The PDK used here is IHP SG13G2 with a modified .lib file: the timing, capacitance and power values were changed, while the .lef, .gds and wire RC files are unchanged. All results below are for the modified .lib, and differ from what the original PDK gives.

## src/rtl/rf_wb_queue_pkg.sv

```systemverilog
// Shared types and constants for the register-file write-back queue.
// Holds register-file geometry and the queued entry layout.
package rf_wb_queue_pkg;

  localparam int RF_WIDTH = 16;
  localparam int RF_SELW  = 3;
  localparam int RF_NREGS = 8;

  typedef struct packed {
    logic [RF_SELW-1:0]  sel;
    logic [RF_WIDTH-1:0] data;
  } rf_entry_t;

endpackage

```

## src/rtl/rf_wb_queue_fifo.sv

```systemverilog
// wbq_fifo: in-order storage with dual push (0 older, 1 younger) and one pop.
// Ports: clk/rst, push0/1 {sel,data}, pop; exposes count, rd_ptr, raw storage.
module wbq_fifo
  import rf_wb_queue_pkg::*;
#(
  parameter int WIDTH = RF_WIDTH,
  parameter int SELW  = RF_SELW,
  parameter int DEPTH = 4,
  localparam int PW = $clog2(DEPTH),
  localparam int CW = $clog2(DEPTH + 1)
) (
  input  logic                        clk,
  input  logic                        rst,
  input  logic                        push0,
  input  logic [SELW-1:0]             sel0,
  input  logic [WIDTH-1:0]            data0,
  input  logic                        push1,
  input  logic [SELW-1:0]             sel1,
  input  logic [WIDTH-1:0]            data1,
  input  logic                        pop,
  output logic [CW-1:0]               count,
  output logic [PW-1:0]               rd_ptr,
  output logic [DEPTH-1:0][SELW-1:0]  mem_sel,
  output logic [DEPTH-1:0][WIDTH-1:0] mem_data
);

  logic [PW-1:0] wr_ptr;
  logic [PW-1:0] wr_nxt;
  logic [PW-1:0] wr1_idx;

  assign wr_nxt  = wr_ptr + PW'(1);
  assign wr1_idx = push0 ? wr_nxt : wr_ptr;

  always_ff @(posedge clk or negedge rst) begin
    if (!rst) begin
      rd_ptr <= '0;
      wr_ptr <= '0;
      count  <= '0;
    end else begin
      rd_ptr <= rd_ptr + PW'(pop);
      wr_ptr <= wr_ptr + PW'(push0)
                       + PW'(push1);
      count  <= count + CW'(push0)
                      + CW'(push1)
                      - CW'(pop);
    end
  end

  // Storage is intentionally not reset.
  always_ff @(posedge clk) begin
    if (push0) begin
      mem_sel[wr_ptr]  <= sel0;
      mem_data[wr_ptr] <= data0;
    end
    if (push1) begin
      mem_sel[wr1_idx]  <= sel1;
      mem_data[wr1_idx] <= data1;
    end
  end

endmodule

```

## src/rtl/rf_wb_queue.sv

```systemverilog
// rf_wb_queue: merges ALU (A) and memory (B) write-backs into the RF port.
// Ports: a_*/b_* handshakes, write/writeregsel/writedata, lk1/lk2, err, full, empty.
module rf_wb_queue
  import rf_wb_queue_pkg::*;
#(
  parameter int WIDTH = RF_WIDTH,
  parameter int SELW  = $clog2(RF_NREGS),
  parameter int DEPTH = 4
) (
  input  logic             clk,
  input  logic             rst,
  input  logic             a_valid,
  output logic             a_ready,
  input  logic [SELW-1:0]  a_sel,
  input  logic [WIDTH-1:0] a_data,
  input  logic             b_valid,
  output logic             b_ready,
  input  logic [SELW-1:0]  b_sel,
  input  logic [WIDTH-1:0] b_data,
  output logic             write,
  output logic [SELW-1:0]  writeregsel,
  output logic [WIDTH-1:0] writedata,
  input  logic [SELW-1:0]  lk1sel,
  input  logic [SELW-1:0]  lk2sel,
  output logic             lk1hit,
  output logic             lk2hit,
  output logic [WIDTH-1:0] lk1data,
  output logic [WIDTH-1:0] lk2data,
  output logic             err,
  output logic             full,
  output logic             empty
);

  localparam int PW = $clog2(DEPTH);
  localparam int CW = $clog2(DEPTH + 1);

  logic [CW-1:0]               count;
  logic [PW-1:0]               rd_ptr;
  logic [DEPTH-1:0][SELW-1:0]  mem_sel;
  logic [DEPTH-1:0][WIDTH-1:0] mem_data;
  logic                        a_acc;
  logic                        b_acc;
  logic                        pop;

  wbq_fifo #(
    .WIDTH (WIDTH),
    .SELW  (SELW),
    .DEPTH (DEPTH)
  ) u_fifo (
    .clk      (clk),
    .rst      (rst),
    .push0    (a_acc),
    .sel0     (a_sel),
    .data0    (a_data),
    .push1    (b_acc),
    .sel1     (b_sel),
    .data1    (b_data),
    .pop      (pop),
    .count    (count),
    .rd_ptr   (rd_ptr),
    .mem_sel  (mem_sel),
    .mem_data (mem_data)
  );

  // Space is judged on the start-of-cycle count; a same-cycle
  // drain does not make room.
  always_comb begin
    a_ready = count < CW'(DEPTH);
    b_ready = (count <= CW'(DEPTH - 2))
            || (a_ready && !a_valid);
  end

  assign a_acc = a_valid && a_ready;
  assign b_acc = b_valid && b_ready;

  assign empty = count == '0;
  assign full  = count == CW'(DEPTH);
  assign pop   = !empty;
  assign write = !empty;

  assign writeregsel = write ? mem_sel[rd_ptr]  : '0;
  assign writedata   = write ? mem_data[rd_ptr] : '0;

  // Walk oldest to youngest so later matches override earlier.
  function automatic logic [WIDTH:0] find(
    input logic [SELW-1:0]             s,
    input logic [PW-1:0]               rp,
    input logic [CW-1:0]               cnt,
    input logic [DEPTH-1:0][SELW-1:0]  ms,
    input logic [DEPTH-1:0][WIDTH-1:0] md
  );
    logic             hit;
    logic [WIDTH-1:0] d;
    logic [PW-1:0]    idx;
    hit = 1'b0;
    d   = '0;
    for (int i = 0; i < DEPTH; i++) begin
      idx = rp + PW'(i);
      if (CW'(i) < cnt && ms[idx] == s) begin
        hit = 1'b1;
        d   = md[idx];
      end
    end
    return {hit, d};
  endfunction

  always_comb begin
    {lk1hit, lk1data} = find(lk1sel, rd_ptr,
                             count, mem_sel,
                             mem_data);
    {lk2hit, lk2data} = find(lk2sel, rd_ptr,
                             count, mem_sel,
                             mem_data);
  end

  always_ff @(posedge clk or negedge rst) begin
    if (!rst) begin
      err <= 1'b0;
    end else begin
      err <= a_acc && b_acc
          && (a_sel == b_sel);
    end
  end

endmodule

```

## config.mk

```make
export PLATFORM = ihp-sg13g2
export DESIGN_NAME = rf_wb_queue
export DESIGN_NICKNAME = d
export VERILOG_FILES = /design/src/rtl/rf_wb_queue_pkg.sv /design/src/rtl/rf_wb_queue_fifo.sv /design/src/rtl/rf_wb_queue.sv
export SDC_FILE = /design/constraint.sdc
export NUM_CORES = 1
export LEC_CHECK = 0
export BUFFER_PORTS_ARGS = -buffer_cell sg13g2_buf_1
export CORE_ASPECT_RATIO = 1.5
export CORE_UTILIZATION = 45
export CTS_CLUSTER_SIZE = 5
export DETAILED_ROUTE_END_ITERATION = 16
export GPL_TIMING_DRIVEN = 1
export LIB_FILES = /design/modified/sg13g2_stdcell_typ_1p20V_25C.lib
export PLACE_DENSITY = 0.72
export REMOVE_ABC_BUFFERS = 1
export SLEW_MARGIN = 30
export SYNTH_ARGS = -nofsm -noshare
export SYNTH_HDL_FRONTEND = slang
export SYNTH_SLANG_ARGS = --single-unit
```

## constraint.sdc

```tcl
create_clock -name clk -period 2.6 [get_ports clk]
set_input_delay 0.52 -clock clk [delete_from_list [all_inputs] [get_ports clk]]
set_output_delay 0.52 -clock clk [all_outputs]
set_load 0.02 [all_outputs]
```

## ihp-sg13g2_excerpts/config.mk

```make
# Some lines of ihp-sg13g2/config.mk
# The design's config.mk overrides what is set with ?=.
export DONT_USE_CELLS += \
sg13g2_lgcp_1 \
sg13g2_sighold \
sg13g2_slgcp_1 \
sg13g2_dfrbp_2
export MIN_ROUTING_LAYER    ?= Metal2
export MAX_ROUTING_LAYER    ?= Metal5
```

## ihp-sg13g2_excerpts/tech.lef

```lef
# Some lines of ihp-sg13g2/lef/sg13g2_tech.lef
LAYER Metal2
  TYPE ROUTING ;
  DIRECTION VERTICAL ;
  PITCH 0.48 ;
  WIDTH 0.20 ;
END Metal2
LAYER Metal3
  TYPE ROUTING ;
  DIRECTION HORIZONTAL ;
  PITCH 0.42 ;
  WIDTH 0.20 ;
END Metal3
LAYER Metal4
  TYPE ROUTING ;
  DIRECTION VERTICAL ;
  PITCH 0.48 ;
  WIDTH 0.20 ;
END Metal4
LAYER Metal5
  TYPE ROUTING ;
  DIRECTION HORIZONTAL ;
  PITCH 0.42 ;
  WIDTH 0.20 ;
END Metal5
# Some lines of ihp-sg13g2/lef/sg13g2_stdcell.lef
SITE CoreSite
  CLASS CORE ;
  SIZE 0.48 BY 3.78 ;
END CoreSite
```

## ihp-sg13g2_excerpts/setRC.tcl

```tcl
# Some lines of ihp-sg13g2/setRC.tcl
# kohm/um and pF/um, for estimates until the routed wires are extracted.
set_layer_rc -layer Metal2 -resistance 2.53519E-03 -capacitance 1.69121E-04
set_layer_rc -layer Metal3 -resistance 1.54329E-03 -capacitance 1.82832E-04
set_layer_rc -layer Metal4 -resistance 6.31424E-04 -capacitance 1.66454E-04
set_layer_rc -layer Metal5 -resistance 6.84051E-04 -capacitance 8.57431E-05
set_wire_rc -signal -resistance 2.07259E-03 -capacitance 1.73072E-04
set_wire_rc -clock -resistance 2.48603E-03 -capacitance 1.44812E-04
```

## ihp-sg13g2_excerpts/modified/cells.lib

```liberty
/* Modified .lib (not the original IHP SG13G2 values) */
/* Excerpt of the modified library that the flow read. It holds, for a selection of cell families,
   the type with the most instances after synthesis of the first run. Some cells of the worst setup
   path after synthesis of the first run are included. Some of that path's arcs have their delay
   table, with only the index points near the path's slews and loads. Where several tables fit an
   arc's edges, the slowest sets its delay; tables that set no delay on this path are left out.
   Further tables are examples, with their first few index points only. Other cells, attributes and
   tables are omitted. */
/* /design/modified/sg13g2_stdcell_typ_1p20V_25C.lib (modified) */
library (sg13g2_stdcell_typ_1p20V_25C) {
  delay_model : table_lookup;
  capacitive_load_unit (1,pf);
  leakage_power_unit : "1pW";
  time_unit : "1ns";
  voltage_unit : "1V";
  nom_voltage : 1.2;
  power_lut_template (POWER_7x7ds1) {
    variable_1 : input_transition_time;
    variable_2 : total_output_net_capacitance;
  }
  lu_table_template (TIMING_DELAY_7x7ds1) {
    variable_1 : input_net_transition;
    variable_2 : total_output_net_capacitance;
  }
  power_lut_template (passive_POWER_7x1ds1) {
    variable_1 : input_transition_time;
  }
  cell (sg13g2_a22oi_1) {
    area : 10.8486;
    cell_leakage_power : 134.699;
    pin (Y) {
      direction : "output";
      function : "!((A1*A2)+(B1*B2))";
      max_capacitance : 0.3;
      timing () {
        related_pin : "A1";
        timing_sense : negative_unate;
        timing_type : combinational;
        cell_rise (TIMING_DELAY_7x7ds1) {
          index_1 ("0.0186, 0.0966");
          index_2 ("0.001, 0.0234");
          values ( \
            "0.0605643, 0.207816", \
            "0.0918714, 0.245119" \
          );
        }
      }
    }
    pin (A1) {
      direction : "input";
      capacitance : 0.00363122;
      rise_capacitance : 0.00360427;
      fall_capacitance : 0.00365818;
    }
    pin (A2) {
      direction : "input";
      capacitance : 0.00362196;
      rise_capacitance : 0.00368206;
      fall_capacitance : 0.00356187;
    }
    pin (B1) {
      direction : "input";
      capacitance : 0.00355431;
      rise_capacitance : 0.00371481;
      fall_capacitance : 0.00339382;
    }
    pin (B2) {
      direction : "input";
      capacitance : 0.00352801;
      rise_capacitance : 0.00360218;
      fall_capacitance : 0.00345384;
    }
  }
  cell (sg13g2_and2_1) {
    area : 9.072;
    cell_leakage_power : 92.1987;
    pin (X) {
      direction : "output";
      function : "(A*B)";
      max_capacitance : 0.3;
      timing () {
        related_pin : "A";
        timing_sense : positive_unate;
        timing_type : combinational;
        cell_rise (TIMING_DELAY_7x7ds1) {
          index_1 ("0.0186, 0.0966");
          index_2 ("0.001, 0.0234, 0.039");
          values ( \
            "0.0749162, 0.152643, 0.202027", \
            "0.111291, 0.190117, 0.239415" \
          );
        }
      }
    }
    pin (A) {
      direction : "input";
      capacitance : 0.00244086;
      rise_capacitance : 0.0024426;
      fall_capacitance : 0.00243911;
    }
    pin (B) {
      direction : "input";
      capacitance : 0.00243468;
      rise_capacitance : 0.00248592;
      fall_capacitance : 0.00238343;
    }
  }
  cell (sg13g2_buf_1) {
    area : 7.2576;
    cell_leakage_power : 110.317;
    pin (X) {
      direction : "output";
      function : "A";
      max_capacitance : 0.3;
    }
    pin (A) {
      direction : "input";
      capacitance : 0.00255763;
      rise_capacitance : 0.00259078;
      fall_capacitance : 0.00252448;
    }
  }
  cell (sg13g2_buf_16) {
    area : 45.36;
    pin (X) {
      direction : "output";
      function : "A";
      max_capacitance : 4.8;
      timing () {
        related_pin : "A";
        timing_sense : positive_unate;
        timing_type : combinational;
        cell_rise (TIMING_DELAY_7x7ds1) {
          index_1 ("0.0186, 0.0966, 0.174");
          index_2 ("0.001, 0.3744");
          values ( \
            "0.0554099, 0.128643", \
            "0.0926739, 0.167088", \
            "0.116846, 0.193256" \
          );
        }
      }
    }
    pin (A) {
      direction : "input";
      capacitance : 0.0192664;
      rise_capacitance : 0.0195895;
      fall_capacitance : 0.0189433;
    }
  }
  cell (sg13g2_dfrbpq_1) {
    area : 48.9888;
    cell_leakage_power : 505.411;
    pin (Q) {
      direction : "output";
      function : "IQ";
      max_capacitance : 0.3;
      timing () {
        related_pin : "CLK";
        timing_sense : non_unate;
        timing_type : rising_edge;
        cell_rise (TIMING_DELAY_7x7ds1) {
          index_1 ("0.0186, 0.0966");
          index_2 ("0.001, 0.0234, 0.039");
          values ( \
            "0.221963, 0.31461, 0.376118", \
            "0.275314, 0.368777, 0.43045" \
          );
        }
      }
    }
    pin (CLK) {
      direction : "input";
      capacitance : 0.00318513;
      rise_capacitance : 0.00341475;
      fall_capacitance : 0.00291724;
      internal_power () {
        rise_power (passive_POWER_7x1ds1) {
          index_1 ("0.0186, 0.0966");
          values ( \
            "0.0079537, 0.00767556" \
          );
        }
      }
    }
    pin (D) {
      direction : "input";
      capacitance : 0.00163256;
      rise_capacitance : 0.00162096;
      fall_capacitance : 0.00164418;
    }
    pin (RESET_B) {
      direction : "input";
      capacitance : 0.00584966;
      rise_capacitance : 0.00586108;
      fall_capacitance : 0.00584014;
    }
    ff (IQ,IQN) {
      clear : "RESET_B'";
      clocked_on : "CLK";
      next_state : "D";
    }
  }
  cell (sg13g2_inv_1) {
    area : 5.4432;
    cell_leakage_power : 69.9336;
    pin (Y) {
      direction : "output";
      function : "!(A)";
      max_capacitance : 0.3;
      timing () {
        related_pin : "A";
        timing_sense : negative_unate;
        timing_type : combinational;
        cell_rise (TIMING_DELAY_7x7ds1) {
          index_1 ("0.0186, 0.0966");
          index_2 ("0.001, 0.0234, 0.039");
          values ( \
            "0.0176856, 0.0730113, 0.110198", \
            "0.0342567, 0.109546, 0.148214" \
          );
        }
      }
    }
    pin (A) {
      direction : "input";
      capacitance : 0.00346961;
      rise_capacitance : 0.00353223;
      fall_capacitance : 0.00340701;
    }
  }
  cell (sg13g2_mux2_2) {
    area : 19.9584;
    pin (X) {
      direction : "output";
      function : "(!S*A0)+(S*A1)";
      max_capacitance : 0.6;
      timing () {
        related_pin : "S";
        timing_sense : negative_unate;
        timing_type : combinational;
        when : "(A0 * !A1)";
        cell_fall (TIMING_DELAY_7x7ds1) {
          index_1 ("0.0186, 0.0966");
          index_2 ("0.001, 0.0468, 0.078");
          values ( \
            "0.222344, 0.33159, 0.38446", \
            "0.268711, 0.378307, 0.430904" \
          );
        }
      }
    }
    pin (A0) {
      direction : "input";
      capacitance : 0.00307701;
      rise_capacitance : 0.00312082;
      fall_capacitance : 0.00303319;
    }
    pin (A1) {
      direction : "input";
      capacitance : 0.00319155;
      rise_capacitance : 0.00323552;
      fall_capacitance : 0.00314758;
    }
    pin (S) {
      direction : "input";
      capacitance : 0.00559682;
      rise_capacitance : 0.00564835;
      fall_capacitance : 0.00554528;
    }
  }
  cell (sg13g2_mux4_1) {
    area : 38.1024;
    cell_leakage_power : 451.026;
    pin (X) {
      direction : "output";
      function : "(A0*(!S0*!S1))+(A1*(S0*!S1))+(A2*(!S0*S1))+(A3*(S0*S1))";
      max_capacitance : 0.3;
      internal_power () {
        related_pin : "S1";
        rise_power (POWER_7x7ds1) {
          index_1 ("0.0186, 0.0966");
          index_2 ("0.001, 0.0234, 0.039");
          values ( \
            "0.00981614, 0.0102111, 0.0102714", \
            "0.0102034, 0.0106818, 0.0107132" \
          );
        }
      }
    }
    pin (A0) {
      direction : "input";
      capacitance : 0.00308846;
      rise_capacitance : 0.00313673;
      fall_capacitance : 0.0030402;
    }
    pin (A1) {
      direction : "input";
      capacitance : 0.00306331;
      rise_capacitance : 0.00310861;
      fall_capacitance : 0.00301802;
    }
    pin (A2) {
      direction : "input";
      capacitance : 0.00308697;
      rise_capacitance : 0.00313331;
      fall_capacitance : 0.00304062;
    }
    pin (A3) {
      direction : "input";
      capacitance : 0.00315552;
      rise_capacitance : 0.00320056;
      fall_capacitance : 0.00311046;
    }
    pin (S0) {
      direction : "input";
      capacitance : 0.00915615;
      rise_capacitance : 0.010912;
      fall_capacitance : 0.00740026;
    }
    pin (S1) {
      direction : "input";
      capacitance : 0.00557004;
      rise_capacitance : 0.00563136;
      fall_capacitance : 0.00550871;
    }
  }
  cell (sg13g2_nand2_1) {
    area : 7.2576;
    cell_leakage_power : 82.8705;
    pin (Y) {
      direction : "output";
      function : "!(A*B)";
      max_capacitance : 0.3;
      timing () {
        related_pin : "A";
        timing_sense : negative_unate;
        timing_type : combinational;
        cell_rise (TIMING_DELAY_7x7ds1) {
          index_1 ("0.0186, 0.0966, 0.174");
          index_2 ("0.001, 0.0234, 0.039");
          values ( \
            "0.0299878, 0.114656, 0.171727", \
            "0.0576914, 0.170957, 0.230064", \
            "0.0715167, 0.215567, 0.281733" \
          );
        }
      }
      internal_power () {
        related_pin : "B";
        rise_power (POWER_7x7ds1) {
          index_1 ("0.0186, 0.0966, 0.174");
          index_2 ("0.001, 0.0234, 0.039");
          values ( \
            "0.00224424, 0.00241398, 0.00238558", \
            "0.00206872, 0.00225736, 0.00226334", \
            "0.00220257, 0.00218641, 0.00222911" \
          );
        }
      }
    }
    pin (A) {
      direction : "input";
      capacitance : 0.00300137;
      rise_capacitance : 0.00304475;
      fall_capacitance : 0.00295799;
    }
    pin (B) {
      direction : "input";
      capacitance : 0.00309724;
      rise_capacitance : 0.00321987;
      fall_capacitance : 0.00297461;
    }
  }
  cell (sg13g2_nor2b_1) {
    area : 9.072;
    cell_leakage_power : 84.6677;
    pin (Y) {
      direction : "output";
      function : "!(A+!B_N)";
      max_capacitance : 0.3;
    }
    pin (A) {
      direction : "input";
      capacitance : 0.00350818;
      rise_capacitance : 0.00359686;
      fall_capacitance : 0.0034195;
    }
    pin (B_N) {
      direction : "input";
      capacitance : 0.00271912;
      rise_capacitance : 0.00275536;
      fall_capacitance : 0.00268289;
    }
  }
  cell (sg13g2_nor3_2) {
    area : 16.3296;
    pin (Y) {
      direction : "output";
      function : "!(A+B+C)";
      max_capacitance : 0.6;
      timing () {
        related_pin : "C";
        timing_sense : negative_unate;
        timing_type : combinational;
        cell_rise (TIMING_DELAY_7x7ds1) {
          index_1 ("0.0186, 0.0966, 0.174");
          index_2 ("0.001, 0.0468, 0.078");
          values ( \
            "0.0675949, 0.370148, 0.570508", \
            "0.10151, 0.412945, 0.614352", \
            "0.122335, 0.457634, 0.658958" \
          );
        }
      }
    }
    pin (A) {
      direction : "input";
      capacitance : 0.00691163;
      rise_capacitance : 0.00683269;
      fall_capacitance : 0.00699056;
    }
    pin (B) {
      direction : "input";
      capacitance : 0.00690216;
      rise_capacitance : 0.00690018;
      fall_capacitance : 0.00690413;
    }
    pin (C) {
      direction : "input";
      capacitance : 0.00668622;
      rise_capacitance : 0.00689178;
      fall_capacitance : 0.00648065;
    }
  }
  cell (sg13g2_o21ai_1) {
    area : 9.072;
    cell_leakage_power : 125.374;
    pin (Y) {
      direction : "output";
      function : "!((A1+A2)*B1)";
      max_capacitance : 0.3;
      timing () {
        related_pin : "A2";
        timing_sense : negative_unate;
        timing_type : combinational;
        cell_rise (TIMING_DELAY_7x7ds1) {
          index_1 ("0.0966, 0.174");
          index_2 ("0.001, 0.0234, 0.039");
          values ( \
            "0.109872, 0.31499, 0.449645", \
            "0.135678, 0.358494, 0.493696" \
          );
        }
      }
    }
    pin (A1) {
      direction : "input";
      capacitance : 0.00269724;
      rise_capacitance : 0.00277134;
      fall_capacitance : 0.00262314;
    }
    pin (A2) {
      direction : "input";
      capacitance : 0.00267248;
      rise_capacitance : 0.00282203;
      fall_capacitance : 0.00252293;
    }
    pin (B1) {
      direction : "input";
      capacitance : 0.0025677;
      rise_capacitance : 0.0026397;
      fall_capacitance : 0.00249571;
    }
  }
  cell (sg13g2_or2_1) {
    area : 9.072;
    cell_leakage_power : 139.023;
    pin (X) {
      direction : "output";
      function : "(A+B)";
      max_capacitance : 0.3;
      timing () {
        related_pin : "A";
        timing_sense : positive_unate;
        timing_type : combinational;
        cell_rise (TIMING_DELAY_7x7ds1) {
          index_1 ("0.0186, 0.0966, 0.174");
          index_2 ("0.001, 0.0234, 0.039");
          values ( \
            "0.0546757, 0.118671, 0.160801", \
            "0.0907245, 0.155227, 0.197409", \
            "0.113972, 0.179318, 0.22146" \
          );
        }
      }
    }
    pin (A) {
      direction : "input";
      capacitance : 0.00202437;
      rise_capacitance : 0.00201663;
      fall_capacitance : 0.00203212;
    }
    pin (B) {
      direction : "input";
      capacitance : 0.00188364;
      rise_capacitance : 0.00192615;
      fall_capacitance : 0.00184112;
    }
  }
  cell (sg13g2_tiehi) {
    area : 7.2576;
    cell_leakage_power : 64.4534;
    pin (L_HI) {
      direction : "output";
      function : "1";
    }
  }
  cell (sg13g2_xnor2_1) {
    area : 14.5152;
    cell_leakage_power : 206.453;
    pin (Y) {
      direction : "output";
      function : "!(A^B)";
      max_capacitance : 0.3;
    }
    pin (A) {
      direction : "input";
      capacitance : 0.00590288;
      rise_capacitance : 0.00593773;
      fall_capacitance : 0.00586803;
    }
    pin (B) {
      direction : "input";
      capacitance : 0.00534273;
      rise_capacitance : 0.00536509;
      fall_capacitance : 0.00532036;
    }
  }
  cell (sg13g2_xor2_1) {
    area : 14.5152;
    pin (X) {
      direction : "output";
      function : "(A^B)";
      max_capacitance : 0.3;
      timing () {
        related_pin : "B";
        timing_sense : positive_unate;
        timing_type : combinational;
        when : "!A";
        cell_fall (TIMING_DELAY_7x7ds1) {
          index_1 ("0.0186, 0.0966");
          index_2 ("0.001, 0.0234, 0.039");
          values ( \
            "0.0971574, 0.170251, 0.21248", \
            "0.134614, 0.209441, 0.252031" \
          );
        }
      }
    }
    pin (A) {
      direction : "input";
      capacitance : 0.00603253;
      rise_capacitance : 0.00610433;
      fall_capacitance : 0.00596072;
    }
    pin (B) {
      direction : "input";
      capacitance : 0.00539239;
      rise_capacitance : 0.00547761;
      fall_capacitance : 0.00530717;
    }
  }
}
```

# results with the modified .lib
The excerpt's cells in the synthesized netlist of the first run
Cells by type: nand2_1 (count 135, area 979.8 sq um); o21ai_1 (count 89, area 807.4 sq um); dfrbpq_1 (count 84, area 4115.1 sq um); mux4_1 (count 67, area 2552.9 sq um); a22oi_1 (count 57, area 618.4 sq um); buf_1 (count 45, area 326.6 sq um); and2_1 (count 40, area 362.9 sq um); xnor2_1 (count 35, area 508.0 sq um); nor2b_1 (count 35, area 317.5 sq um); inv_1 (count 25, area 136.1 sq um); xor2_1 (count 5, area 72.6 sq um); mux2_2 (count 4, area 79.8 sq um); or2_1 (count 4, area 36.3 sq um); nor3_2 (count 3, area 49.0 sq um); buf_16 (count 2, area 90.7 sq um); tiehi (count 1, area 7.3 sq um); types not in the excerpt (19) (count 233, area 2794.2 sq um); all cells (count 864, area 13854.4 sq um).

Slew, load and delay along the worst setup path after synthesis of the first run
No wires, ideal clock.

Path type: register -> output. Launch clock arrival: 0.0000 ns.

Arc by arc: dfrbpq_1 (arc CLK to Q, transitions rise to rise, slew at the input 0.0000 ns, output load 0.0196 pF, cell delay 0.2860 ns); buf_16 (arc A to X, transitions rise to rise, slew at the input 0.1257 ns, output load 0.0592 pF, cell delay 0.1135 ns); buf_16 (arc A to X, transitions rise to rise, slew at the input 0.0330 ns, output load 0.0512 pF, cell delay 0.0721 ns); mux2_2 (arc S to X, transitions rise to fall, slew at the input 0.0270 ns, output load 0.0084 pF, cell delay 0.2449 ns); mux2_2 (arc A0 to X, transitions fall to fall, slew at the input 0.0628 ns, output load 0.0106 pF, cell delay 0.2151 ns); xor2_1 (arc B to X, transitions fall to fall, slew at the input 0.0674 ns, output load 0.0084 pF, cell delay 0.1449 ns); nor3_2 (arc C to Y, transitions fall to rise, slew at the input 0.0903 ns, output load 0.0328 pF, cell delay 0.3143 ns); nor2_1 (arc A to Y, transitions rise to fall, slew at the input 0.3509 ns, output load 0.0025 pF, cell delay 0.1421 ns); o21ai_1 (arc A2 to Y, transitions fall to rise, slew at the input 0.1034 ns, output load 0.0200 pF, cell delay 0.2874 ns).

Arrival time: 1.8203 ns. Required time: 2.0800 ns. Path slack: 0.2597 ns.

# results with the modified .lib
==> results.md, run 1 <==
- Final #Nets: 1,195
- Most frequent cells in the layout: buf_1 (166), nand2_1 (135), o21ai_1 (89)
- Max Freq: 352.3 MHz
- Warning count from the yosys run: 1
- Area delta synth->final: 23.33%
- Status: finished with violations
- Starting Density: 0.4592
- Routed vias: 8,121
- ANT cells: 0
- Top cells by area, synth: dfrbpq_1 (30%), mux4_1 (18%), nand2_1 (7.1%), o21ai_1 (5.8%), a22oi_1 (4.5%)
- RSZ-0062 raised after global routing: yes
- Core area: 0.03018 mm2
- Mapped cell area: 0.01386 mm2
- Gp weighted congestion: 0.5197
- Inserted Clock Buffers: 17
- Failing checks: fanout limit, setup timing
- Clock Path Buffers: 2
- Final instance area: 0.01709 mm2
- Critical-path maximum fanout: 8
- Largest net degree at the start of global routing: 17
- Routed Antenna Nets: 0
- Cell taking the most area after synthesis: dfrbpq_1
- Number of fillers in the final layout: 1,617
- Die Y: 249.9 um
- Share of cells above drive strength 1: 0.1564
- Initial antenna violation count: 0
- Grt ovf: 0
- DPL Wire Length: 29.30 mm
- Clock tree sinks: 84
- WL final: 38.82 mm
- Worst skew pair latency: 0.32 ns
- CTS HTree Levels: 4
- Req. time, crit path: 2.08 ns
- CP Data Arrival Time: 2.32 ns
- Vias in the first global route: 7,633
- Max rail drop VDD: 14.31 mV
- Hold buffer count at cts: 0
- Max-cap violations: 0
- DR pass1 iterations: 5
- R2R Setup Slk: 0.28 ns
- Port buffer count: 106
- Max-fanout violation count: 1
- Tightest Hold Check Type: flip-flop to flip-flop
- Netlist cell types: 35
- Slew @ Worst Pin: 0.6091 ns
- Non-filler cells, final: 1,157
- Cell Pwr Density: 620.7 mW/mm2
- CP Capture Type: output pin
- Post-synthesis sequential area ratio: 0.2970
- Die area: 0.04455 mm2
- CTS tree: done
- Slew headroom: 0.7571
- Syn_area_per_cell: 16.04 um2
- Remaining DRCs: 0
- Row count: 56
- Dpl ws: -0.08960 ns
- Yosys reg bits: 84
- Root Driver: buf_8
- # Taps: 0
- Placement Cell Area: 0.01545 mm2
- First-pass GRT wire length: 56.74 mm
- Fin. Hold Viols: 0
- Die W: 178.3 um
- Startpoint Class: flip-flop
- Most common cell after layout, fill and taps aside: buf_1
- Final Worst Setup Slack: -0.2383 ns
- Synth top area share: 0.2970
- 1st-iter DRT viols: 769
- Mapped Cells: 864
- Pleak: 1.004 uW
- Final worst-path cycle share: 1.092
- Final Skew: 0.003871 ns
- Clock transition at path regs: 0.03 ns
- Max Slew Vio Count: 0
- Fin crit period: 2.838 ns
- Via-to-Cell Ratio: 7.019
- Final setup fails: 34
- Routed wire length per instance: 33.55 um
- Tot GR Track Use: 0.1152
- CP Class: flip-flop to output pin
- DP Cell Count: 1,093
- IO Pins: 107
- Final hold slack: 0.4694 ns
[Yosys cell counts]
| cell | n |
|---|---|
| buf_1 | 45 |
| a21oi_1 | 44 |
| nor2_1 | 17 |
| nand2b_1 | 1 |
| a221oi_1 | 32 |
| tiehi | 1 |
| nor3_1 | 6 |
| mux2_1 | 32 |
| nand3_1 | 11 |
| a22oi_1 | 57 |
| buf_16 | 2 |
| dfrbpq_1 | 84 |
| nand2_1 | 135 |
| buf_2 | 36 |
| or4_1 | 2 |
| nand2_2 | 10 |
| nand3b_1 | 1 |
| and4_1 | 2 |
| a21oi_2 | 2 |
| mux2_2 | 4 |
| buf_8 | 5 |
| and2_1 | 40 |
| nor3_2 | 3 |
| nor2b_1 | 35 |
| o21ai_1 | 89 |
| xor2_1 | 5 |
| and3_2 | 1 |
| xnor2_1 | 35 |
| a21o_1 | 21 |
| nor2_2 | 1 |
| buf_4 | 6 |
| inv_1 | 25 |
| or2_1 | 4 |
| nand4_1 | 3 |
| mux4_1 | 67 |
[power breakdown]
part	internal, uW	switching [uW]
registers	1840	469
clock network	653	512
logic	3480	3660
[final timing paths]
path	from	endpoint	cells past startpoint
setup / recovery	u_fifo.rd_ptr[1]	lk1data[9]	11
hold / removal	u_fifo.mem_data[56]	u_fifo.mem_data[56]	2
setup reg to reg	u_fifo.count[1]	u_fifo.mem_data[30]	8
hold reg to reg	u_fifo.mem_data[56]	u_fifo.mem_data[56]	2
max in group asynchronous	rst	u_fifo.wr_ptr[1]	1
min in group asynchronous	rst	u_fifo.rd_ptr[1]	1
[timing repair]
action                                  CTS  global route
resized for setup                       110            21
endpoints found under the setup margin   34            34
pin swaps                                52            54
setup buffers                            22            14
[worst max-delay path, stage by stage (launching register included)]
cell and delay, ns:
dfrbpq_2 0.31, buf_1 0.10, buf_4 0.13, buf_8 0.11
mux4_1 0.26, xor2_1 0.17, or2_1 0.13, a21o_2 0.18
buf_8 0.10, a221oi_1 0.19, o21ai_1 0.18, buf_2 0.14
[metal layers]
metal   up-vias  wire length, um  GRT usage
Metal5        -               68          0
Metal4        8             4223    0.01338
Metal3      519            15730     0.1624
Metal2     3805            18800     0.2999
Metal1     3789                -          -
[flip-flops by register name, indices dropped and copies added (netlist names)]
signal / flops
u_fifo.mem_data: 64
u_fifo.mem_sel: 12
u_fifo.count: 3
u_fifo.rd_ptr: 2
u_fifo.wr_ptr: 2
err: 1
[cell families after synthesis]
| family | count (synthesis) | share of synthesized area |
|---|---|---|
| other cells | 1 | 0.0005238 |
| simple gates | 272 | 0.1637 |
| buf+inv | 119 | 0.07832 |
| xor+xnor | 40 | 0.04191 |
| flops | 84 | 0.2970 |
| compound gates | 245 | 0.1866 |
| mux | 103 | 0.2319 |
[final cells by class]
type	count	area [um2]	area share
multi-input cells	660	8738	0.5113
tie cells	76	551.6	0.03228
repair buffers	283	2729	0.1597
clock inverters	12	65.32	0.003822
clock buffers	17	749.3	0.04385
flip-flops and latches	84	4119	0.2410
inverters	25	137.9	0.008069
[per-stage QoR]
stage	util	total power (uW)	TNS, ns
after floorplan	-	7923	-184.40
after global placement	0.5119	8702	-0.01467
after detailed placement	0.5119	8791	-0.2503
after CTS	0.5586	10350	-3.564
after global routing	0.5663	11170	-11.26
final	0.5663	10610	-6.377
No activity file was read; power rests on OpenSTA's default activity.
==> run 2, diff against run 1 <==
--- a/config.mk
+++ b/config.mk
@@ -6,7 +6,6 @@
 export NUM_CORES = 1
 export LEC_CHECK = 0
 export BUFFER_PORTS_ARGS = -buffer_cell sg13g2_buf_1
-export CORE_ASPECT_RATIO = 1.5
 export CORE_UTILIZATION = 45
 export CTS_CLUSTER_SIZE = 5
 export DETAILED_ROUTE_END_ITERATION = 16
# results with the modified .lib
==> run 2 against run 1 <==
Compared with the run above: the flow still finishes with violations (fanout limit, setup timing); flip-flop and latch count unchanged; critical path depth is the same; utilization hardly changed; via count is 1.1% lower; worst hold slack worse by 0.00078 ns; clock power about the same; critical path type unchanged; clock skew increased by 0.00092 ns; sequential power about the same; largest cell class unchanged.
==> results.md, run 2 (same netlist as run 1, synthesis figures left out) <==
- Status: finished with violations
- Failing checks: fanout limit, setup timing
- CP Buf/Inv Count: 5 (unchanged)
- WL final: 38.54 mm (-0.73%)
- Crit-path leading delay family: buffers and inverters
- Routed vias: 8,029 (-1.1%)
- Startpoint Class: flip-flop
- Max Slew Vio Count: 0 (unchanged)
- DPL Wire Length: 29.02 mm (-0.95%)
- Clock transition at path regs: 0.03 ns (about the same)
- Cell Pwr Density: 618.9 mW/mm2 (-0.29%)
- Vias in the first global route: 7,617 (-0.21%)
- Area delta synth->final: 24.55%
- Reg-to-Reg End: u_fifo.mem_data[21]
- Die W: 210.5 um (+18%)
- Internal power: 6023 uW (+0.94%)
- Root Driver: buf_8
- Most frequent cells in the layout: buf_1 (170), nand2_1 (135), o21ai_1 (89)
- Dpl ws: 0.004760 ns (+0.09436 ns)
- CTS tree: done
- Max Freq: 353.5 MHz (+0.32%)
- Via-to-Cell Ratio: 6.839 (-2.6%)
- Gp weighted congestion: 0.5174 (-0.44%)
- Worst Hold Path Cells: 2 (unchanged)
- R2R Setup Slk: 0.40 ns (+0.12 ns)
- Slew @ Worst Pin: 0.5137 ns (-0.09536 ns)
- Final Skew: 0.004788 ns (+0.0009170 ns)
- Tightest Hold Check Type: flip-flop to flip-flop
- Cell Chain, Critical Path: buf_8 > mux2_1 > mux2_2 > xnor2_1 > buf_1 > and4_1 > buf_8 > buf_8 > a221oi_1 > o21ai_1 > buf_2
- CP Class: flip-flop to output pin
- Final #Nets: 1,212 (+1.4%)
- CTS HTree Levels: 4 (unchanged)
- Critical Path Slowest Stage Cell: dfrbpq_2
- Max rail drop VDD: 14.96 mV (+4.5%)
- Initial antenna violation count: 0 (unchanged)
- Max-fanout violation count: 1 (unchanged)
- Inserted Clock Buffers: 17 (unchanged)
- R2r worst-path depth: 8 (unchanged)
- Non-filler cells, final: 1,174 (+1.5%)
- DR pass1 iterations: 5 (unchanged)
- Clock Path Buffers: 2 (unchanged)
- Largest net degree at the start of global routing: 17 (unchanged)
- Fin crit period: 2.829 ns (-0.009078 ns)
- Slew headroom: 0.7951 (+0.03803)
- Hold buffer count at cts: 0 (unchanged)
- Pleak: 1.013 uW (+0.89%)
- Core area: 0.03046 mm2 (+0.95%)
- Die area: 0.04430 mm2 (-0.57%)
- First-pass GRT wire length: 56.65 mm (-0.17%)
- Largest reg by FF count: u_fifo.mem_data
- DP Cell Count: 1,100 (+0.64%)
- Hold Path End: u_fifo.mem_data[58]
- RSZ-0062 raised after global routing: yes
- Final worst-path cycle share: 1.088 (-0.003492)
- # Taps: 0 (unchanged)
- Remaining DRCs: 0 (unchanged)
- Routed Antenna Nets: 0 (unchanged)
- Grt ovf: 0 (unchanged)
- Switching Share: 0.4360 (-0.001341)
- RR Startpoint: u_fifo.count[2]
- Routed wire length per instance: 32.82 um (-2.2%)
- IO Pins: 107 (unchanged)
- Clock tree sinks: 84 (unchanged)
- Number of fillers in the final layout: 1,651 (+2.1%)
- 1st-iter DRT viols: 555 (-28%)
- CP Capture Type: output pin
- Share of cells above drive strength 1: 0.1584 (+0.001994)
- Clock network power share: 0.107 (-0.003)
- Worst skew pair latency: 0.32 ns (about the same)
- Critical-path maximum fanout: 8 (unchanged)
- Top flop regs: u_fifo.mem_data: 64 flops, u_fifo.mem_sel: 12 flops, u_fifo.count: 3 flops
- Fin. Hold Viols: 0 (unchanged)
- Tot GR Track Use: 0.1132 (-0.002004)
- Setup_tns: -5.453 ns (+0.9238 ns)
- Row count: 46 (-18%)
- Req. time, crit path: 2.08 ns (about the same)
- CP peak stage delay: 0.29 ns (-0.02 ns)
- Reg power frac: 0.216 (about the same)
- Die Y: 210.5 um (-16%)
- Starting Density: 0.4549 (-0.004321)
- Psw: 4657 uW (+0.39%)
- Final Worst Setup Slack: -0.2292 ns (+0.009078 ns)
- Final setup fails: 34 (unchanged)
- Port buffer count: 106 (unchanged)
- Gate power share: 0.677 (+0.004)
- Hold_sp: u_fifo.mem_data[58]
- Most common cell after layout, fill and taps aside: buf_1
- CP Data Arrival Time: 2.31 ns (about the same)
- Max FFs per register: 64 (unchanged)
- ANT cells: 0 (unchanged)
- CP most frequent cell: buf_8
- Max-cap violations: 0 (unchanged)
-- run 2: cell types whose count changed in the layout (fill, tap and decap cells not counted), moves of 2 or more --
cell	delta
a21oi_1	+2
a21oi_2	-2
buf_1	+4
buf_2	+10
buf_8	+4
nor2b_1	+5
nor2b_2	-5
-- run 2: routing by layer --
layer   vias up  GRT usage  wire length [um]
Metal1     3816          -                 -
Metal2     3718     0.2858             18590
Metal3      473     0.1757             16510
Metal4       22   0.003494              3290
Metal5        -          0               143
-- run 2: area by class of cell --
cell class                 count  area, um2  area share
clock buffer                  17      749.3     0.04342
clock inverter                12      65.32    0.003785
inverter                      25      137.9    0.007990
timing repair buffer         300       2928      0.1697
multi-input combinational    660       8709      0.5046
tie                           76      551.6     0.03196
sequential                    84       4117      0.2385
-- run 2: repair_timing --
item	4_1_cts	5_1_grt
setup buffers	30	18
gates resized for setup	98	22
setup endpoints to repair	34	34
pin swaps	56	47
-- run 2: how the worst max path moves through the flow --
stage,start,endpoint,slack (ns),cells after the start
final,u_fifo.rd_ptr[1],lk1data[5],-0.23,11
after global routing,u_fifo.rd_ptr[1],lk1data[15],-0.35,10
after CTS,u_fifo.rd_ptr[1],lk1data[13],-0.18,10
after detailed placement,u_fifo.rd_ptr[1],lk1data[3],0.005,10
after global placement,u_fifo.rd_ptr[1],lk2data[11],0.05,10
after floorplan,u_fifo.rd_ptr[0],lk1data[15],-3.44,4
-- run 2: worst min-delay path: cells and delay by family (launching register included) --
kind / cells / cell delay, ns
buf+inv: 1 / 0.04
flops: 1 / 0.30
compound gates: 1 / 0.07
-- run 2: stage by stage --
step | utilization | area, um2 | total power, uW | hold slack [ns]
after floorplan | - | 13450 | 7923 | 0.4067
after global placement | 0.5129 | 15620 | 8795 | 0.4447
after detailed placement | 0.5129 | 15620 | 8878 | 0.4556
after CTS | 0.5597 | 17050 | 10460 | 0.4533
after global routing | 0.5665 | 17260 | 11250 | 0.4634
final | 0.5665 | 17260 | 10680 | 0.4687
-- run 2: power groups by stage --
stage | Combinational (uW) | Clock, uW | Sequential, uW
finish | 7230 | 1150 | 2310
global route | 7670 | 1210 | 2360
CTS | 7000 | 1160 | 2290
detailed placement | 6580 | 0 | 2300
global placement | 6530 | 0 | 2270
floorplan | 5470 | 0 | 2450
==> run 3, diff against run 2 <==
--- a/config.mk
+++ b/config.mk
@@ -16,4 +16,5 @@
 export SLEW_MARGIN = 30
 export SYNTH_ARGS = -nofsm -noshare
 export SYNTH_HDL_FRONTEND = slang
+export SYNTH_HIERARCHICAL = 1
 export SYNTH_SLANG_ARGS = --single-unit
# results with the modified .lib
==> run 3 against run 2 <==
Compared with the run above: count of clock-buffer cells in the layout is the same; clock skew shrank 0.00095 ns; first-iteration DRC count grew 26%; the run still ends with fanout limit, setup timing unresolved; largest power group unchanged; critical path type unchanged; flip-flop and latch count is the same; sequential share of layout area grew 0.23 points.
==> results.md, run 3 <==
- Status: finished with violations
- Failing checks: fanout limit, setup timing
- Non-filler cells, final: 1,186 (+1.0%)
- Top cells by area, synth: dfrbpq_1 (29%), mux4_1 (18%), nand2_1 (7.6%), o21ai_1 (6.7%), a22oi_1 (4.4%)
- Mapped cell area: 0.01418 mm2 (+2.4%)
- Simple-gate share of the synthesized area: 0.1686 (+0.004909)
- GR Util Metal2: 0.2856 (about the same)
- Global routing usage on Metal4: 0.01693 (+0.01344)
- Max-cap violations: 0 (unchanged)
- Largest family of logic cells by synthesized area: multiplexers
- Worst setup path start: u_fifo/rd_ptr[1]
- Slew @ Worst Pin: 0.4160 ns (-0.09771 ns)
- Clock transition at path regs: 0.03 ns (about the same)
- Max Slew Vio Count: 0 (unchanged)
- Area delta synth->final: 20.52%
- Root Driver: buf_8
- Fin. Hold Viols: 0 (unchanged)
- CP Data Arrival Time: 2.31 ns (about the same)
- First-pass GRT wire length: 59.10 mm (+4.3%)
- Synth cell count leaders: nand2_1 (148), o21ai_1 (105), dfrbpq_1 (84)
- Compound-Gate Fraction of Synth Area: 0.1788 (-0.007777)
- Clock Path Buffers: 2 (unchanged)
- Mux share of post-synthesis cell area: 0.2266 (-0.005370)
- DPL Wire Length: 30.08 mm (+3.7%)
- Setup_tns: -6.073 ns (-0.6198 ns)
- Max rail drop VDD: 16.48 mV (+10%)
- CP Class: flip-flop to output pin
- Pleak: 1.040 uW (+2.7%)
- Final hold slack: 0.4267 ns (-0.04192 ns)
- Gp weighted congestion: 0.5243 (+1.3%)
- Warning count from the yosys run: 4 (+3)
- Final worst-path cycle share: 1.087 (-0.001288)
- Core area: 0.03080 mm2 (+1.1%)
- Remaining DRCs: 0 (unchanged)
- Port buffer count: 106 (unchanged)
- Cell Pwr Density: 655.6 mW/mm2 (+5.9%)
- Reg-to-Reg End: u_fifo/mem_data[16]
- R2R Setup Slk: 0.28 ns (-0.12 ns)
- Grt ovf: 0 (unchanged)
- Tightest Hold Check Type: flip-flop to flip-flop
- Most frequent cells in the layout: buf_1 (151), nand2_1 (148), o21ai_1 (105)
- Final setup fails: 34 (unchanged)
- Clock tree sinks: 84 (unchanged)
- Inserted Clock Buffers: 17 (unchanged)
- Most common cell after layout, fill and taps aside: buf_1
- Largest reg by FF count: u_fifo/mem_data
- Critical-path maximum fanout: 8 (unchanged)
- Mapped Cells: 898 (+3.9%)
- Yosys reg bits: 84 (unchanged)
- WL final: 40.26 mm (+4.5%)
- Row count: 46 (unchanged)
- Routed vias: 8,173 (+1.8%)
- Starting Density: 0.4606 (+0.005733)
- XOR/XNOR Fraction of Synth Area: 0.04401 (+0.002100)
- Die Y: 212.5 um (+0.98%)
- Hold buffer count at cts: 0 (unchanged)
- Netlist cell types: 35 (unchanged)
- # Taps: 0 (unchanged)
- Max Freq: 353.9 MHz (+0.12%)
- Hold_sp: u_fifo/wr_ptr[1]
- RR Startpoint: u_fifo/count[0]
- Share of cells above drive strength 1: 0.1408 (-0.01762)
- Initial antenna violation count: 0 (unchanged)
- Metal3 routed WL: 17.41 mm (+5.5%)
- Die W: 212.5 um (+0.98%)
- Largest net degree at the start of global routing: 17 (unchanged)
- IO Pins: 107 (unchanged)
- DRT Metal2 WL: 18.92 mm (+1.8%)
- Startpoint Class: flip-flop
- DR pass1 iterations: 4 (-1)
- Tot GR Track Use: 0.1172 (+0.004025)
- Top flop regs: u_fifo/mem_data: 64 flops, u_fifo/mem_sel: 12 flops, u_fifo/count: 3 flops
- Wire length on Metal4: 3.895 mm (+18%)
- Slew headroom: 0.8341 (+0.03897)
- 1st-iter DRT viols: 697 (+26%)
- Final #Nets: 1,224 (+0.99%)
- Most frequent cell after synthesis: nand2_1
- Worst skew pair latency: 0.32 ns (about the same)
- Final Worst Setup Slack: -0.2259 ns (+0.003348 ns)
- CTS tree: done
- Req. time, crit path: 2.08 ns (about the same)
- Syn_area_per_cell: 15.80 um2 (-1.5%)
- Cell taking the most area after synthesis: dfrbpq_1
- Post-synthesis sequential area ratio: 0.2901 (-0.006877)
- ANT cells: 0 (unchanged)
- Global routing usage on Metal3: 0.1792 (+0.003540)
- Max FFs per register: 64 (unchanged)
- Max-fanout violation count: 1 (unchanged)
- Synth top area share: 0.2901 (-0.006877)
- Critical Path Sink: lk2data[9]
- Routed wire length per instance: 33.95 um (+3.4%)
- CTS HTree Levels: 4 (unchanged)
- CP Capture Type: output pin
- RSZ-0062 raised after global routing: yes
- Die area: 0.04518 mm2 (+2.0%)
- R2r worst-path depth: 9 (+1)
- Fin crit period: 2.826 ns (-0.003348 ns)
- Final core utilization: 0.5551 (-0.01144)
- Routed Antenna Nets: 0 (unchanged)
- Number of fillers in the final layout: 1,685 (+2.1%)
- Final Skew: 0.003834 ns (-0.0009538 ns)
- Via-to-Cell Ratio: 6.891 (+0.76%)
- Power consumption: 11,210 uW (+4.9%)
- Top_reg_cell synth: dfrbpq_1
- Top Usage Layer GRT: Metal2
- Vias in the first global route: 7,868 (+3.3%)
- DP Cell Count: 1,126 (+2.4%)
[run 3: cell types whose count changed in the layout (fill, tap and decap cells not counted), sizes merged, moves of 3 or more]
cell / delta
nor2b: -29
buf: -29
a21oi: -5
a21o: -16
inv: +22
nor2: +12
a221oi: +3
o21ai: +16
and2: +16
nand2: +18
[run 3: where the power goes]
part	internal (uW)	switching, uW
logic	3510	4160
clock network	653	519
registers	1880	486
[run 3: timing repair]
action | CTS | global route
resized for setup | 100 | 20
setup buffers | 24 | 9
pin swaps | 50 | 33
setup endpoints to repair | 34 | 34
[run 3: metal layers]
layer | vias up | share of wire
Metal1 | 3870 | -
Metal2 | 3773 | 0.47
Metal3 | 524 | 0.43
Metal4 | 6 | 0.097
Metal5 | - | 0.00075
[run 3: kinds of logic (layout without fill, tap and decap cells)]
| logic type | after synthesis | after routing |
|---|---|---|
| simple gates | 289 | 289 |
| compound gates | 244 | 244 |
| buf+inv | 134 | 347 |
| mux | 103 | 103 |
| flops | 84 | 84 |
| xor+xnor | 43 | 43 |
| other cells | 1 | 76 |
[run 3: layout make-up]
| type | count | area, um2 | area share |
|---|---|---|---|
| multi-input combinational | 679 | 8784 | 0.5138 |
| sequential | 84 | 4117 | 0.2408 |
| timing repair buffer | 271 | 2573 | 0.1505 |
| clock buffer | 17 | 749.3 | 0.04383 |
| tie | 76 | 551.6 | 0.03226 |
| inverter | 47 | 255.8 | 0.01496 |
| clock inverter | 12 | 65.32 | 0.003821 |
[run 3: worst min path at each step]
stage	end	slack (ns)	depth (start not counted)
after floorplan	u_fifo/mem_sel[7]	0.39	2
after global placement	u_fifo/wr_ptr[1]	0.41	2
after detailed placement	u_fifo/wr_ptr[1]	0.42	2
after CTS	u_fifo/wr_ptr[1]	0.43	2
after global routing	u_fifo/wr_ptr[1]	0.46	2
final	u_fifo/wr_ptr[1]	0.43	2
[run 3: critical path, cell delays in order, from the launching register on]
cell and delay [ns]:
dfrbpq_2 0.31, buf_8 0.11, mux2_1 0.26, buf_1 0.10, xnor2_1 0.11, nand3_1 0.22
buf_1 0.14, a21oi_2 0.10, buf_4 0.15, buf_1 0.09, a221oi_1 0.09, o21ai_1 0.16
buf_2 0.14
[run 3: stage by stage]
step           setup slack (ns)  instance area (um2)
2_1_floorplan            -3.353                13690
3_3_place_gp            0.02459                15550
3_5_place_dp          -0.009873                15550
4_1_cts                 -0.1718                16920
5_1_grt                 -0.3758                17100
6_report                -0.2259                17100
